===== config.mk =====
export PLATFORM = ihp-sg13g2
export DESIGN_NAME = mem_port_arbiter
export DESIGN_NICKNAME = d
export VERILOG_FILES = /design/src/rtl/mem_port_arbiter.sv
export SDC_FILE = /design/constraint.sdc
export NUM_CORES = 1
export LEC_CHECK = 0
export ABC_AREA = 1
export BUFFER_PORTS_ARGS = -buffer_cell sg13g2_buf_1
export CORE_MARGIN = 17
export CORE_UTILIZATION = 36
export DETAILED_ROUTE_END_ITERATION = 7
export GPL_ROUTABILITY_DRIVEN = 1
export PLACE_DENSITY = 0.67
export SLEW_MARGIN = 5
export SYNTH_ARGS = -nofsm -noshare
export SYNTH_HDL_FRONTEND = slang
export SYNTH_SLANG_ARGS = --single-unit

===== constraint.sdc =====
create_clock -name clk -period 2.5 [get_ports clk]
set_input_delay 0.125 -clock clk [delete_from_list [all_inputs] [get_ports clk]]
set_output_delay 0.125 -clock clk [all_outputs]
set_load 0.005 [all_outputs]

===== src/rtl/mem_port_arbiter.sv =====
// -----------------------------------------------------------------------------
// mem_port_arbiter
//
// Shares one single-ported, byte-addressed RAM between instruction fetch (IF)
// and the MEM-stage load/store path. One transaction runs at a time. Each
// transaction holds the RAM for MEM_LATENCY cycles and then spends one DONE
// cycle with the owner's valid pulse high. The data side has priority. After
// STARVE_LIMIT consecutive data grants made while a fetch was waiting, the
// fetch wins the next grant.
//
// Ports
//   clk, reset               rising-edge clock, asynchronous active-low reset
//   if_req/if_addr           fetch request, held until if_valid
//   if_rdata/if_valid        registered fetch word and one-cycle completion pulse
//   if_stall                 if_req & ~if_valid
//   mem_req/we/size/addr/wdata
//                            data request, held until mem_valid
//                            (size: 00 byte, 01 half, 10 word)
//   mem_rdata/mem_valid      registered load data and one-cycle completion pulse
//   mem_stall                mem_req & ~mem_valid
//   ram_en/rw/size/addr/wdata
//                            RAM command, driven only from the grant latches
//                            and forced to zero while ram_en is low
//   ram_rdata                RAM read data, sampled on the last busy cycle
// -----------------------------------------------------------------------------
module mem_port_arbiter #(
  parameter int MEM_LATENCY  = 2,  // 1..7
  parameter int STARVE_LIMIT = 3   // 1..15
) (
  input  logic        clk,
  input  logic        reset,
  // instruction fetch
  input  logic        if_req,
  input  logic [8:0]  if_addr,
  output logic [31:0] if_rdata,
  output logic        if_valid,
  output logic        if_stall,
  // load/store
  input  logic        mem_req,
  input  logic        mem_we,
  input  logic [1:0]  mem_size,
  input  logic [8:0]  mem_addr,
  input  logic [31:0] mem_wdata,
  output logic [31:0] mem_rdata,
  output logic        mem_valid,
  output logic        mem_stall,
  // RAM port
  output logic        ram_en,
  output logic        ram_rw,
  output logic [1:0]  ram_size,
  output logic [8:0]  ram_addr,
  output logic [31:0] ram_wdata,
  input  logic [31:0] ram_rdata
);

  typedef enum logic [1:0] {
    S_IDLE,
    S_BUSY_IF,
    S_BUSY_MEM,
    S_DONE
  } state_t;

  localparam logic [2:0] LAT_LOAD   = 3'(MEM_LATENCY - 1);
  localparam logic [3:0] STARVE_MAX = 4'(STARVE_LIMIT);
  localparam logic [1:0] SIZE_WORD  = 2'b10;

  state_t      r_state;
  state_t      w_next_state;

  logic [2:0]  r_lat_cnt;     // busy cycles left after the current one
  logic [3:0]  r_starve_cnt;  // data grants issued while a fetch waited

  // Grant latches: the RAM port is driven only from these.
  logic        r_owner_if;
  logic        r_rw;
  logic [1:0]  r_size;
  logic [8:0]  r_addr;
  logic [31:0] r_wdata;

  logic [31:0] r_if_rdata;
  logic [31:0] r_mem_rdata;
  logic        r_if_valid;
  logic        r_mem_valid;

  logic        w_grant_if;
  logic        w_grant_mem;
  logic        w_busy;
  logic        w_last_busy;
  logic        w_starved;

  assign w_starved = (r_starve_cnt == STARVE_MAX);

  // ---------------------------------------------------------------------------
  // State register
  // ---------------------------------------------------------------------------
  // NOTE: sequential state is assigned with <= so every flop samples the
  // pre-edge value of its inputs, independent of block evaluation order.
  always_ff @(posedge clk or negedge reset) begin
    if (!reset) r_state <= S_IDLE;
    else        r_state <= w_next_state;
  end

  // ---------------------------------------------------------------------------
  // Next state, grant decision, busy decode
  // ---------------------------------------------------------------------------
  always_comb begin
    // NOTE: every signal written here gets a default first, so no path
    // through the case can leave one unassigned and infer a latch.
    w_next_state = r_state;
    w_grant_if   = 1'b0;
    w_grant_mem  = 1'b0;
    w_busy       = 1'b0;
    w_last_busy  = 1'b0;

    unique case (r_state)
      S_IDLE: begin
        // Data wins unless a waiting fetch has already been passed over
        // STARVE_LIMIT times in a row.
        if (mem_req && !(if_req && w_starved)) begin
          w_grant_mem  = 1'b1;
          w_next_state = S_BUSY_MEM;
        end else if (if_req) begin
          w_grant_if   = 1'b1;
          w_next_state = S_BUSY_IF;
        end
      end
      S_BUSY_IF, S_BUSY_MEM: begin
        w_busy = 1'b1;
        if (r_lat_cnt == 3'd0) begin
          w_last_busy  = 1'b1;
          w_next_state = S_DONE;
        end
      end
      // One hold-off cycle with valid high: the requester deasserts or
      // changes its request here before the next grant is evaluated.
      S_DONE:  w_next_state = S_IDLE;
      default: w_next_state = S_IDLE;
    endcase
  end

  // ---------------------------------------------------------------------------
  // Grant latches, counters, read-data return
  // ---------------------------------------------------------------------------
  // NOTE: the read-data and valid registers are reset because they are visible
  // outputs that must read 0 out of reset; the grant latches are reset too so
  // an aborted access leaves nothing behind.
  always_ff @(posedge clk or negedge reset) begin
    if (!reset) begin
      r_lat_cnt    <= '0;
      r_starve_cnt <= '0;
      r_owner_if   <= 1'b0;
      r_rw         <= 1'b0;
      r_size       <= '0;
      r_addr       <= '0;
      r_wdata      <= '0;
      r_if_rdata   <= '0;
      r_mem_rdata  <= '0;
      r_if_valid   <= 1'b0;
      r_mem_valid  <= 1'b0;
    end else begin
      if (w_grant_mem) begin
        r_owner_if <= 1'b0;
        r_rw       <= mem_we;
        r_size     <= mem_size;
        r_addr     <= mem_addr;
        r_wdata    <= mem_wdata;
        r_lat_cnt  <= LAT_LOAD;
      end else if (w_grant_if) begin
        r_owner_if <= 1'b1;
        r_rw       <= 1'b0;
        r_size     <= SIZE_WORD;
        r_addr     <= if_addr;
        r_wdata    <= '0;
        r_lat_cnt  <= LAT_LOAD;
      end else if (w_busy && !w_last_busy) begin
        r_lat_cnt <= r_lat_cnt - 3'd1;
      end

      // Count only data grants that actually made a fetch wait.
      if (w_grant_if) begin
        r_starve_cnt <= '0;
      end else if (w_grant_mem && if_req && !w_starved) begin
        r_starve_cnt <= r_starve_cnt + 4'd1;
      end

      r_if_valid  <= w_last_busy &  r_owner_if;
      r_mem_valid <= w_last_busy & ~r_owner_if;

      if (w_last_busy) begin
        if (r_owner_if) r_if_rdata  <= ram_rdata;
        else if (!r_rw) r_mem_rdata <= ram_rdata;  // stores keep old load data
      end
    end
  end

  // ---------------------------------------------------------------------------
  // Outputs
  // ---------------------------------------------------------------------------
  assign if_rdata  = r_if_rdata;
  assign if_valid  = r_if_valid;
  assign mem_rdata = r_mem_rdata;
  assign mem_valid = r_mem_valid;

  // Gated by reset so that every output reads 0 while reset is held, even
  // with requests asserted.
  assign if_stall  = reset & if_req  & ~r_if_valid;
  assign mem_stall = reset & mem_req & ~r_mem_valid;

  assign ram_en    = w_busy;
  assign ram_rw    = w_busy & r_rw;
  assign ram_size  = w_busy ? r_size  : 2'b00;
  assign ram_addr  = w_busy ? r_addr  : 9'd0;
  assign ram_wdata = w_busy ? r_wdata : 32'd0;

endmodule


===== ihp-sg13g2_excerpts/config.mk =====
# Excerpt of ihp-sg13g2/config.mk
# The design's config.mk overrides what is set with ?=.
export DONT_USE_CELLS += \
sg13g2_lgcp_1 \
sg13g2_sighold \
sg13g2_slgcp_1 \
sg13g2_dfrbp_2
export IO_PLACER_V ?= Metal2
export IO_PLACER_H ?= Metal3
export MIN_ROUTING_LAYER    ?= Metal2
export MAX_ROUTING_LAYER    ?= Metal5

===== ihp-sg13g2_excerpts/tech.lef =====
# Excerpt of ihp-sg13g2/lef/sg13g2_tech.lef
LAYER Metal1
  TYPE ROUTING ;
  DIRECTION HORIZONTAL ;
  PITCH 0.42 ;
  WIDTH 0.16 ;
END Metal1
LAYER Metal2
  TYPE ROUTING ;
  DIRECTION VERTICAL ;
  PITCH 0.48 ;
  WIDTH 0.20 ;
END Metal2
LAYER Metal3
  TYPE ROUTING ;
  DIRECTION HORIZONTAL ;
  PITCH 0.42 ;
  WIDTH 0.20 ;
END Metal3
LAYER Metal4
  TYPE ROUTING ;
  DIRECTION VERTICAL ;
  PITCH 0.48 ;
  WIDTH 0.20 ;
END Metal4
LAYER Metal5
  TYPE ROUTING ;
  DIRECTION HORIZONTAL ;
  PITCH 0.42 ;
  WIDTH 0.20 ;
END Metal5
# Excerpt of ihp-sg13g2/lef/sg13g2_stdcell.lef
SITE CoreSite
  CLASS CORE ;
  SIZE 0.48 BY 3.78 ;
END CoreSite

===== ihp-sg13g2_excerpts/setRC.tcl =====
# Excerpt of ihp-sg13g2/setRC.tcl
# kohm/um and pF/um, for estimates until the routed wires are extracted.
set_layer_rc -layer Metal2 -resistance 2.53519E-03 -capacitance 1.69121E-04
set_layer_rc -layer Metal3 -resistance 1.54329E-03 -capacitance 1.82832E-04
set_layer_rc -layer Metal4 -resistance 6.31424E-04 -capacitance 1.66454E-04
set_layer_rc -layer Metal5 -resistance 6.84051E-04 -capacitance 8.57431E-05
set_wire_rc -signal -resistance 2.07259E-03 -capacitance 1.73072E-04
set_wire_rc -clock -resistance 2.48603E-03 -capacitance 1.44812E-04

===== ihp-sg13g2_excerpts/cells.lib =====
/* Parts of the Liberty data used for synthesis and timing (excerpt, values as in the source). It
   holds, for a selection of cell families, the type with the most total area after synthesis (run
   1). Some cells of the worst setup path after synthesis (run 1) are included. Some of that path's
   arcs have their delay table, with only the index points near the path's slews and loads. Where
   several tables fit an arc's edges, the slowest sets its delay; tables that set no delay on this
   path are left out. Other cells, attributes and tables are omitted. */
/* ihp-sg13g2/lib/sg13g2_stdcell_typ_1p20V_25C.lib */
library (sg13g2_stdcell_typ_1p20V_25C) {
  delay_model : table_lookup;
  capacitive_load_unit (1,pf);
  leakage_power_unit : "1pW";
  time_unit : "1ns";
  voltage_unit : "1V";
  nom_temperature : 25;
  nom_voltage : 1.2;
  operating_conditions (sg13g2_stdcell_typ_1p20V_25C) {
    process : 1;
    temperature : 25;
    voltage : 1.2;
  }
  lu_table_template (TIMING_DELAY_7x7ds1) {
    variable_1 : input_net_transition;
    variable_2 : total_output_net_capacitance;
  }
  cell (sg13g2_dfrbpq_1) {
    area : 48.9888;
    cell_leakage_power : 510.516;
    pin (Q) {
      direction : "output";
      function : "IQ";
      max_capacitance : 0.3;
    }
    pin (CLK) {
      direction : "input";
      capacitance : 0.00276968;
    }
    pin (D) {
      direction : "input";
      capacitance : 0.00141962;
    }
    pin (RESET_B) {
      direction : "input";
      capacitance : 0.00508666;
    }
    ff (IQ,IQN) {
      clear : "RESET_B'";
      clocked_on : "CLK";
      next_state : "D";
    }
  }
  cell (sg13g2_inv_1) {
    area : 5.4432;
    cell_leakage_power : 63.0032;
    pin (Y) {
      direction : "output";
      function : "!(A)";
      max_capacitance : 0.3;
      timing () {
        related_pin : "A";
        timing_sense : negative_unate;
        timing_type : combinational;
        cell_fall (TIMING_DELAY_7x7ds1) {
          index_1 ("0.0966, 0.174");
          index_2 ("0.001, 0.0234, 0.039");
          values ( \
            "0.0396842, 0.11785, 0.155482", \
            "0.0504068, 0.151895, 0.196172" \
          );
        }
      }
    }
    pin (A) {
      direction : "input";
      capacitance : 0.00286745;
    }
  }
  cell (sg13g2_nand2_1) {
    area : 7.2576;
    cell_leakage_power : 81.2456;
    pin (Y) {
      direction : "output";
      function : "!(A*B)";
      max_capacitance : 0.3;
      timing () {
        related_pin : "A";
        timing_sense : negative_unate;
        timing_type : combinational;
        cell_fall (TIMING_DELAY_7x7ds1) {
          index_1 ("0.0186, 0.0966");
          index_2 ("0.001, 0.0234");
          values ( \
            "0.0301493, 0.124142", \
            "0.0529312, 0.165599" \
          );
        }
      }
    }
    pin (A) {
      direction : "input";
      capacitance : 0.00288593;
    }
    pin (B) {
      direction : "input";
      capacitance : 0.00297812;
    }
  }
  cell (sg13g2_nor2_1) {
    area : 7.2576;
    cell_leakage_power : 82.9235;
    pin (Y) {
      direction : "output";
      function : "!(A+B)";
      max_capacitance : 0.3;
    }
    pin (A) {
      direction : "input";
      capacitance : 0.00304068;
    }
    pin (B) {
      direction : "input";
      capacitance : 0.00291906;
    }
  }
  cell (sg13g2_nor2_2) {
    area : 10.8864;
    pin (Y) {
      direction : "output";
      function : "!(A+B)";
      max_capacitance : 0.3;
      timing () {
        related_pin : "A";
        timing_sense : negative_unate;
        timing_type : combinational;
        cell_rise (TIMING_DELAY_7x7ds1) {
          index_1 ("0.0186, 0.0966");
          index_2 ("0.001, 0.0234");
          values ( \
            "0.0393946, 0.106203", \
            "0.0627281, 0.136898" \
          );
        }
      }
    }
    pin (A) {
      direction : "input";
      capacitance : 0.00580332;
    }
    pin (B) {
      direction : "input";
      capacitance : 0.00560432;
    }
  }
  cell (sg13g2_o21ai_1) {
    area : 9.072;
    cell_leakage_power : 126.64;
    pin (Y) {
      direction : "output";
      function : "!((A1+A2)*B1)";
      max_capacitance : 0.3;
      timing () {
        related_pin : "B1";
        timing_sense : negative_unate;
        timing_type : combinational;
        when : "(!A1 * A2)";
        cell_rise (TIMING_DELAY_7x7ds1) {
          index_1 ("0.0186, 0.0966, 0.174");
          index_2 ("0.001, 0.0234, 0.039");
          values ( \
            "0.0262113, 0.103863, 0.156151", \
            "0.049992, 0.147256, 0.200681", \
            "0.0625123, 0.18345, 0.241251" \
          );
        }
      }
    }
    pin (A1) {
      direction : "input";
      capacitance : 0.00337155;
    }
    pin (A2) {
      direction : "input";
      capacitance : 0.0033406;
    }
    pin (B1) {
      direction : "input";
      capacitance : 0.00320963;
    }
  }
}

# Word level (Yosys, flattened, before mapping)
# Index checks and enable logic that the tools add are counted.
# Widths: inputs -> output; s select.
# word_totals
ff_bits,120
latch_bits,0
mem_bits_rw,0
rom_bits,0
input_bits,89
output_inout_bits,113
wordCells,78
mem_count,0
# classes
addsub,2
mul,0
div,0
n_lt_le_gt_ge,0
n_eq_ne,6
shift,0
n_mux,30
bitwise,11
reduce_logical,17
# ops
op,count
$mux 32,3
$mux 9,3
$mux 1,12
$mux 2,6
$mux 3,3
$mux 4,2
$and 1x1->1,7
$pmux 2 s3,1
$logic_and 1x1->1,5
$add 4x1->4 const B,1
$eq 2x2->1 const B,2
$eq 4x2->1 const B,1
$not 1->1,4
$reduce_and 2->1,2
$reduce_bool 2->1,2
$logic_not 1->1,3
$logic_not 3->1,1
$ne 3x3->1 const B,1
$reduce_and 3->1,1
$reduce_bool 3->1,1
$sub 3x1->3 const B,1
$eq 2x1->1 const B,1
$logic_not 2->1,1
$ne 2x2->1 const B,1
$reduce_or 2->1,1

# Logic depth before layout (Yosys ltp)
# Gate-level depths: netlist (run 1).
# depth
depth_word,10
depth_mapped,10

# Worst setup path after synthesis (run 1)
# No wires, ideal clock.
# synth_timing
path_type,register to register
start,register r_state[1]
end,register r_wdata[0]
arrival_ps,791
slack_ps,1582
path_stages_with_launch,8
n_path_buf,2
cell_sequence,dfrbpq_1 -> nor2_2 -> inv_1 -> nor3_2 -> buf_2 -> buf_2 -> nand2_1 -> o21ai_1
# synth_via
elab_chain_len,3
elab_cells_between_ends,5
cone_classes,mux (3); reduce/logical (2)
# synth_rtl
item,line_no,text
start: declaration,67,state_t r_state;
start signal: assignment,100,else r_state <= w_next_state;
$logic_not 2->1 (*),115,unique case (r_state)
$mux 1,115,
$mux 32 / $reduce_bool 2->1 (equally long branches),--,
end signal: assignment,166,r_wdata <= mem_wdata;
end: declaration,78,logic [31:0] r_wdata;
# Mark *: on every way between the ends. The rest lies on a longest branch, timed or not.
# A chain may end at the register's enable or synchronous reset.

# Worst setup path after layout (run 1)
# layout_timing
start,register r_state[1]
end,register r_addr[4]
# layout_via
elab_chain_len,3
elab_cells_between_ends,5
cone_classes,mux (3); reduce/logical (2)
# layout_rtl
item,line_no,text
$logic_not 2->1 (*),115,
$mux 1,115,
$mux 9 / $reduce_bool 2->1 (equally long branches),--,
end signal: assignment,165,r_addr <= mem_addr;
end signal: assignment,172,r_addr <= if_addr;
end: declaration,77,logic [8:0] r_addr;
# Marks and branches as above.

# The excerpt's cells in the synthesized netlist (run 1)
# synth_cell_usage
lib_cell,count,total_area_um2
dfrbpq_1,120,5878.7
nand2_1,140,1016.1
o21ai_1,98,889.1
inv_1,79,430.0
nor2_1,41,297.6
nor2_2,3,32.7
types not in the excerpt (16),78,921.7
all cells,559,9465.7

# Cell delays on the worst setup path before layout (run 1)
# No wires, ideal clock.
# synth_path_start
path_type,register to register
launch_clk_at_ns,0.0000
# synth_path_arcs
lib_cell,pins,edges,input_transition_ns,fanout,load_cap_pF,cell_delay_ns
dfrbpq_1,CLK->Q,rise->fall,0.0000,3,0.0116,0.1711
nor2_2,A->Y,fall->rise,0.0448,6,0.0209,0.1088
inv_1,A->Y,rise->fall,0.1055,1,0.0058,0.0581
nor3_2,B->Y,fall->rise,0.0401,2,0.0084,0.1048
buf_2,A->X,rise->rise,0.0916,10,0.0283,0.1335
buf_2,A->X,rise->rise,0.0697,10,0.0293,0.1243
nand2_1,A->Y,rise->fall,0.0711,1,0.0031,0.0556
o21ai_1,B1->Y,fall->rise,0.0402,1,0.0014,0.0343
# synth_capture
arrival_ns,0.7905
required_ns,2.3725
slack_ns,1.5820

==> flow_metrics.tcl, run 1 <==
set metrics [dict create \
    outcome "finished with violations" \
    violations "fanout limit" \
    path_clk_slew_ns 0.03 \
    synthCells 559 \
    drc_errors 0 \
    cts_buffers 49 \
    min_path_cells 3 \
    num_vias 4924 \
    die_height_um 196 \
    path_class "flip-flop to flip-flop" \
    yosysSeqAreaShare_pct 62.1 \
    dieArea_mm2 0.0385 \
    finish.instance_area_mm2 0.0139 \
    r2r_start "r_state[1]$_DFFE_PN0P_" \
    wl_per_cell_um 25.7 \
    rsz0062_at_grt "no" \
    rr_endpoint "r_addr[4]$_DFFE_PN0P_" \
    drt_iter0_drc 254 \
    endpoint_kind "flip-flop" \
    synth_top_flop_cell "dfrbpq_1" \
    grt_overflow 0 \
    cts_resized 0 \
    syn_area_mm2 0.00947 \
    setup_ws_ns 0.771 \
    cts_root_buf "buf_8" \
    r2r_slack_ns 0.77 \
    grtUsageTotal_pct 8.40 \
    fin_nets 1016 \
    synth_common_cells "nand2_1 (140), dfrbpq_1 (120), o21ai_1 (98)" \
    core_area_mm2 0.0257 \
    cts_tree "built" \
    post-route-period-util_pct 69.2 \
    synthTopCellsByArea "dfrbpq_1 (62%), nand2_1 (11%), o21ai_1 (9.4%)" \
    grt_pass1_wl_mm 36.5 \
    mappedNetlistNets 648 \
    synth_area_per_cell_um2 16.9 \
    grt_max_degree 17 \
    setup_viol_count_final 0 \
    rr_worst_depth 9 \
    power_density_mw_per_mm2 643 \
    path_max_fanout 8 \
    vias_per_cell 5.28 \
    postCtsSetupBuffers 0 \
    utilization_pct 54.0 \
    cts_sinks 120 \
    worst_clock_skew_ns 0.0105 \
    nWellTaps 0 \
    post-synth-top-area-cell "dfrbpq_1" \
    finalSetupTns_ns 0 \
    yosys.cell_count.top_type "nand2_1" \
    initial_core_util_pct 36.9 \
    row_count 42 \
    max_freq_mhz 578 \
    die_w_um 196 \
    max-vdd-ir-drop_mv 7.19 \
    synth_cell_types 22 \
    synth_top_area_share_pct 62.1 \
    leakagePower_nw 852 \
    drive_gt1_share_pct 6.86 \
    final_cells 933 \
    arrival_ns 1.97 \
    routed_wl_mm 23.9 \
    grt_pass1_vias 5181 \
    clockBufferDepth 3 \
    synth-seq-cells 120 \
    hold_class "primary input to flip-flop" \
    insertedDiodeCount 0 \
    io_pins 202 \
    hpwl_mm 17.0 \
    dr.pass1.iters 4 \
    placedCellCount 790 \
    fin_crit_ns 1.73 \
    ctsHoldBuffers 86 \
    worstHoldStart "if_req" \
    hold_end "r_owner_if$_DFFE_PN0P_" \
    drv_fanout 1 \
    antenna_found_initial 0 \
    io_buffer_count 201 \
    place.gp.congestion 0.590 \
    final_antenna_net_count 0 \
    cp-start-kind "flip-flop" \
    hold_viol 0 \
    yosys_warnings 1 \
    clk_latency_ns 0.37 \
    drv_slew 0 \
    max-cap-violations 0 \
    worst_pin_slew_ns 0.275 \
    critical_path_required_ns 2.75 \
    relSlewSlack_pct 89.0 \
    htreeDepth 5 \
    dpl-instance-area_mm2 0.0109 \
    dp_slack_ns 0.958 \
    areaGrowthSynthToFinish_pct 46.5 \
]
[routing by layer]
layer	share of wire, %	vias to the layer above	wire (um)	GRT usage, %
Metal4	3.2	4	761	0.506
Metal3	48	106	11400	14.2
Metal5	0.025	-	6	0
Metal1	-	2585	-	-
Metal2	49	2229	11700	19.6
[flip-flops by register name, indices dropped and copies added, names as in the netlist]
register,flops
r_size,2
r_addr,9
r_starve_cnt,4
mem_valid,1
r_wdata,32
if_rdata,32
mem_rdata,32
r_owner_if,1
if_valid,1
r_state,2
r_rw,1
r_lat_cnt,3
[critical path, stage by stage, from the launching register on]
cell	delay (ns)
dfrbpq_1	0.19
nor2_2	0.13
inv_1	0.07
nor3_2	0.12
buf_1	0.18
buf_1	0.19
buf_1	0.20
nand2_1	0.08
nand3_1	0.07
dlygate4sd3_1	0.39
[power by group]
part           internal, W  switching (W)  total [W]
combinational     0.000895        0.00123    0.00212
sequential         0.00389       0.000264    0.00415
clock              0.00190       0.000738    0.00264
[area by class of cell]
type,count,area [um^2]
Clock buffer,49,1500
Clock inverter,8,43.5
Fill cell,1388,11800
Inverter,84,470
Multi-Input combinational cell,326,2670
Sequential cell,120,5880
Timing Repair Buffer,346,3300
[metrics by stage]
stage,total power (W),hold WS (ns)
2_1_floorplan,0.00532,0.222
3_3_place_gp,0.00606,0.267
3_5_place_dp,0.00610,0.266
4_1_cts,0.00893,0.0478
5_1_grt,0.00940,0.0711
6_report,0.00892,0.0710
[logic make-up after synthesis]
logic type,share of synthesized area [%]
AO/OA/AOI/OAI,9.93
flip-flops,62.1
AND/OR/NAND/NOR,17.9
buffers and inverters,9.64
XOR/XNOR,0.460
[how the worst max path moves through the flow]
| stage | to | cells after the start | from | slack, ns |
|---|---|---|---|---|
| 2_1_floorplan | r_wdata[0]$_DFFE_PN0P_ | 7 | r_state[1]$_DFFE_PN0P_ | 1.58 |
| 3_3_place_gp | r_wdata[29]$_DFFE_PN0P_ | 9 | r_state[1]$_DFFE_PN0P_ | 1.11 |
| 3_5_place_dp | if_rdata[25]$_DFFE_PN0P_ | 9 | r_state[1]$_DFFE_PN0P_ | 0.96 |
| 4_1_cts | ram_wdata[14] | 8 | r_state[1]$_DFFE_PN0P_ | 0.77 |
| 5_1_grt | ram_wdata[14] | 8 | r_state[1]$_DFFE_PN0P_ | 0.62 |
| 6_report | r_addr[4]$_DFFE_PN0P_ | 9 | r_state[1]$_DFFE_PN0P_ | 0.77 |
[cells in the final DEF (no fill, tap or decap), drive strengths merged]
cell and n:
o21ai 98, dlygate4sd3 86, nand3 15, buf 309, nor3 10, inv 92
nor2 44, nor2b 9, a21oi 3, a22oi 1, xnor2 3, nand2 141
nand4 1, a21o 1, dfrbpq 120
Power figures use the tool's default switching activity.
==> run 2, diff against run 1 <==
Settings changed: ABC_AREA 1 to 0.
Clock period 2.5 ns to 1.6 ns, I/O delays scaled along.
==> run 2 against run 1 <==
Synthesized cell count fell by 25%. Sequential cell count stayed put. Via count down 11%. Largest power group unchanged. Critical path depth fell by 2. Final cell count fell by 14%. Highest routed layer is now Metal4. Clock power rose by 56%. Design area grew 0.50%. Combinational power rose by 81%. Area after synthesis fell by 1.8%. Sequential power up 57%. Non-clock buffer count grew 2. The flow still finishes with violations (fanout limit).
==> flow_metrics.tcl, run 2 <==
set metrics [dict create \
    outcome "finished with violations" \
    violations "fanout limit" \
    yosys.cell_count.top_type "dfrbpq_1" \
    grt_max_degree 17 \
    synth_cell_types 26 \
    synth_top_flop_cell "dfrbpq_1" \
    vias_per_cell 5.47 \
    htreeDepth 5 \
    max_freq_mhz 670 \
    row_count 42 \
    cts_tree "built" \
    cp-start-kind "flip-flop" \
    io_buffer_count 201 \
    synthCells 418 \
    areaGrowthSynthToFinish_pct 50.0 \
    final_common_cell "buf_1" \
    drv_fanout 1 \
    startpoint "r_starve_cnt[1]$_DFFE_PN0P_" \
    fin_nets 882 \
    hpwl_mm 16.3 \
    path_clk_slew_ns 0.02 \
    dp_slack_ns 0.235 \
    routed_wl_mm 22.6 \
    grt_pass1_wl_mm 35.1 \
    path_class "flip-flop to flip-flop" \
    grt_overflow 0 \
    r2r_start "r_starve_cnt[1]$_DFFE_PN0P_" \
    post-synth-top-area-cell "dfrbpq_1" \
    die_w_um 195 \
    drv_slew 0 \
    clk_latency_ns 0.37 \
    relSlewSlack_pct 90.1 \
    fin_crit_ns 1.49 \
    synthTopCellsByArea "dfrbpq_1 (63%), mux2_1 (12%), and2_1 (7.8%)" \
    slowest_stage "dlygate4sd3_1" \
    slowest_delay_ns 0.40 \
    synth_top_area_share_pct 63.3 \
    dieArea_mm2 0.0379 \
    finalSetupTns_ns 0 \
    worst_pin_slew_ns 0.247 \
    cts_sinks 120 \
    syn_area_mm2 0.00929 \
    yosysSeqAreaShare_pct 63.3 \
    io_pins 202 \
    max-vdd-ir-drop_mv 11.1 \
    place.gp.congestion 0.579 \
    crit_chain "nand3b_1, buf_1, o21ai_1, and2_1, buf_1, a221oi_1, dlygate4sd3_1" \
    insertedDiodeCount 0 \
    critical_path_required_ns 1.84 \
    arrival_ns 1.73 \
    synth_common_cells "dfrbpq_1 (120), and2_1 (80), mux2_1 (64)" \
    wl_per_cell_um 28.3 \
    clockBufferDepth 3 \
    rsz0062_at_grt "no" \
    initial_core_util_pct 36.5 \
    final_cell_mix "buf_1 (248), dfrbpq_1 (118), dlygate4sd3_1 (87)" \
    utilization_pct 54.8 \
    cts_buffers 49 \
    core_area_mm2 0.0255 \
    mappedNetlistNets 507 \
    final_antenna_net_count 0 \
    antenna_found_initial 0 \
    crit_top_cell "buf_1" \
    grt_pass1_vias 4727 \
    drive_gt1_share_pct 8.39 \
    max-cap-violations 0 \
    hold_class "primary input to asynchronous set/reset pin" \
    power_density_mw_per_mm2 1040 \
    path_max_fanout 5 \
    setup_ws_ns 0.108 \
    die_height_um 195 \
    hold_viol 0 \
    endpoint_kind "flip-flop" \
    worst_clock_skew_ns 0.0126 \
    setup_viol_count_final 0 \
    yosys_warnings 1 \
    nWellTaps 0 \
    leakagePower_nw 851 \
    dr.pass1.iters 4 \
    cts_root_buf "buf_8" \
    synth_area_per_cell_um2 22.2 \
    grtUsageTotal_pct 8.06 \
    synth-seq-cells 120 \
    drt_iter0_drc 163 \
    num_vias 4369 \
    drc_errors 0 \
    holdWs_ns 0.151 \
    post-route-period-util_pct 93.3 \
]
[run 2: routing by layer]
| layer | global-route usage (%) | share of wire [%] | wire length, um |
|---|---|---|---|
| Metal5 | 0 | 0 | 0 |
| Metal4 | 0.0930 | 2.2 | 494 |
| Metal2 | 21.8 | 57 | 13000 |
| Metal3 | 11.6 | 40 | 9130 |
[run 2: kinds of logic (layout without fill, tap and decap cells)]
group / Yosys count / after routing / synth area share, %
xor+xnor: 1 / 1 / 0.156
buf+inv: 51 / 432 / 4.69
flops: 120 / 120 / 63.3
mux: 64 / 64 / 12.5
compound gates: 58 / 58 / 7.59
simple gates: 124 / 124 / 11.8
[run 2: path summary, 6_finish.rpt]
path	slack, ns	end	cells after the start
min	0.15	mem_rdata[30]$_DFFE_PN0P_	2
max	0.11	r_addr[6]$_DFFE_PN0P_	7
min in group clk	0.27	r_size[1]$_DFFE_PN0P_	4
min reg2reg	0.28	mem_valid$_DFF_PN0_	1
max reg2reg	0.11	r_addr[6]$_DFFE_PN0P_	7
max in group asynchronous	1.05	r_wdata[14]$_DFFE_PN0P_	3
[run 2: metrics by stage]
stage,cell area (um^2),total power (W),cells
2_1_floorplan,9290,0.00863,418
3_3_place_gp,10900,0.00997,653
3_5_place_dp,10900,0.0101,653
4_1_cts,13900,0.0145,797
5_1_grt,13900,0.0152,799
6_report,13900,0.0145,799
[run 2: layout make-up]
cell class,instances,area (um^2)
flip-flops and latches,120,5880
clock buffers,49,1500
multi-input cells,247,2990
inverters,27,152
repair buffers,348,3370
fillers,1313,11500
clock inverters,8,43.5
[run 2: repair_timing]
action	4_1_cts	5_1_grt
cloned	0	0
gates resized for setup	3	8
hold buffers	87	0
pin swaps	0	3
endpoints found under the setup margin	11	10
endpoints found under the hold margin	110	0
setup buffers	0	2
[run 2: power by group]
part           switching (W)  total (W)  internal, W
registers           0.000501    0.00650      0.00600
logic                0.00165    0.00383      0.00218
clock network        0.00116    0.00413      0.00297
[run 2: worst max-delay path, delay by kind of cell, from the launching register on]
family / cells / cell delay, ns
buffers and inverters: 3 / 0.65
AO/OA/AOI/OAI: 2 / 0.20
flip-flops: 1 / 0.23
AND/OR/NAND/NOR: 2 / 0.30
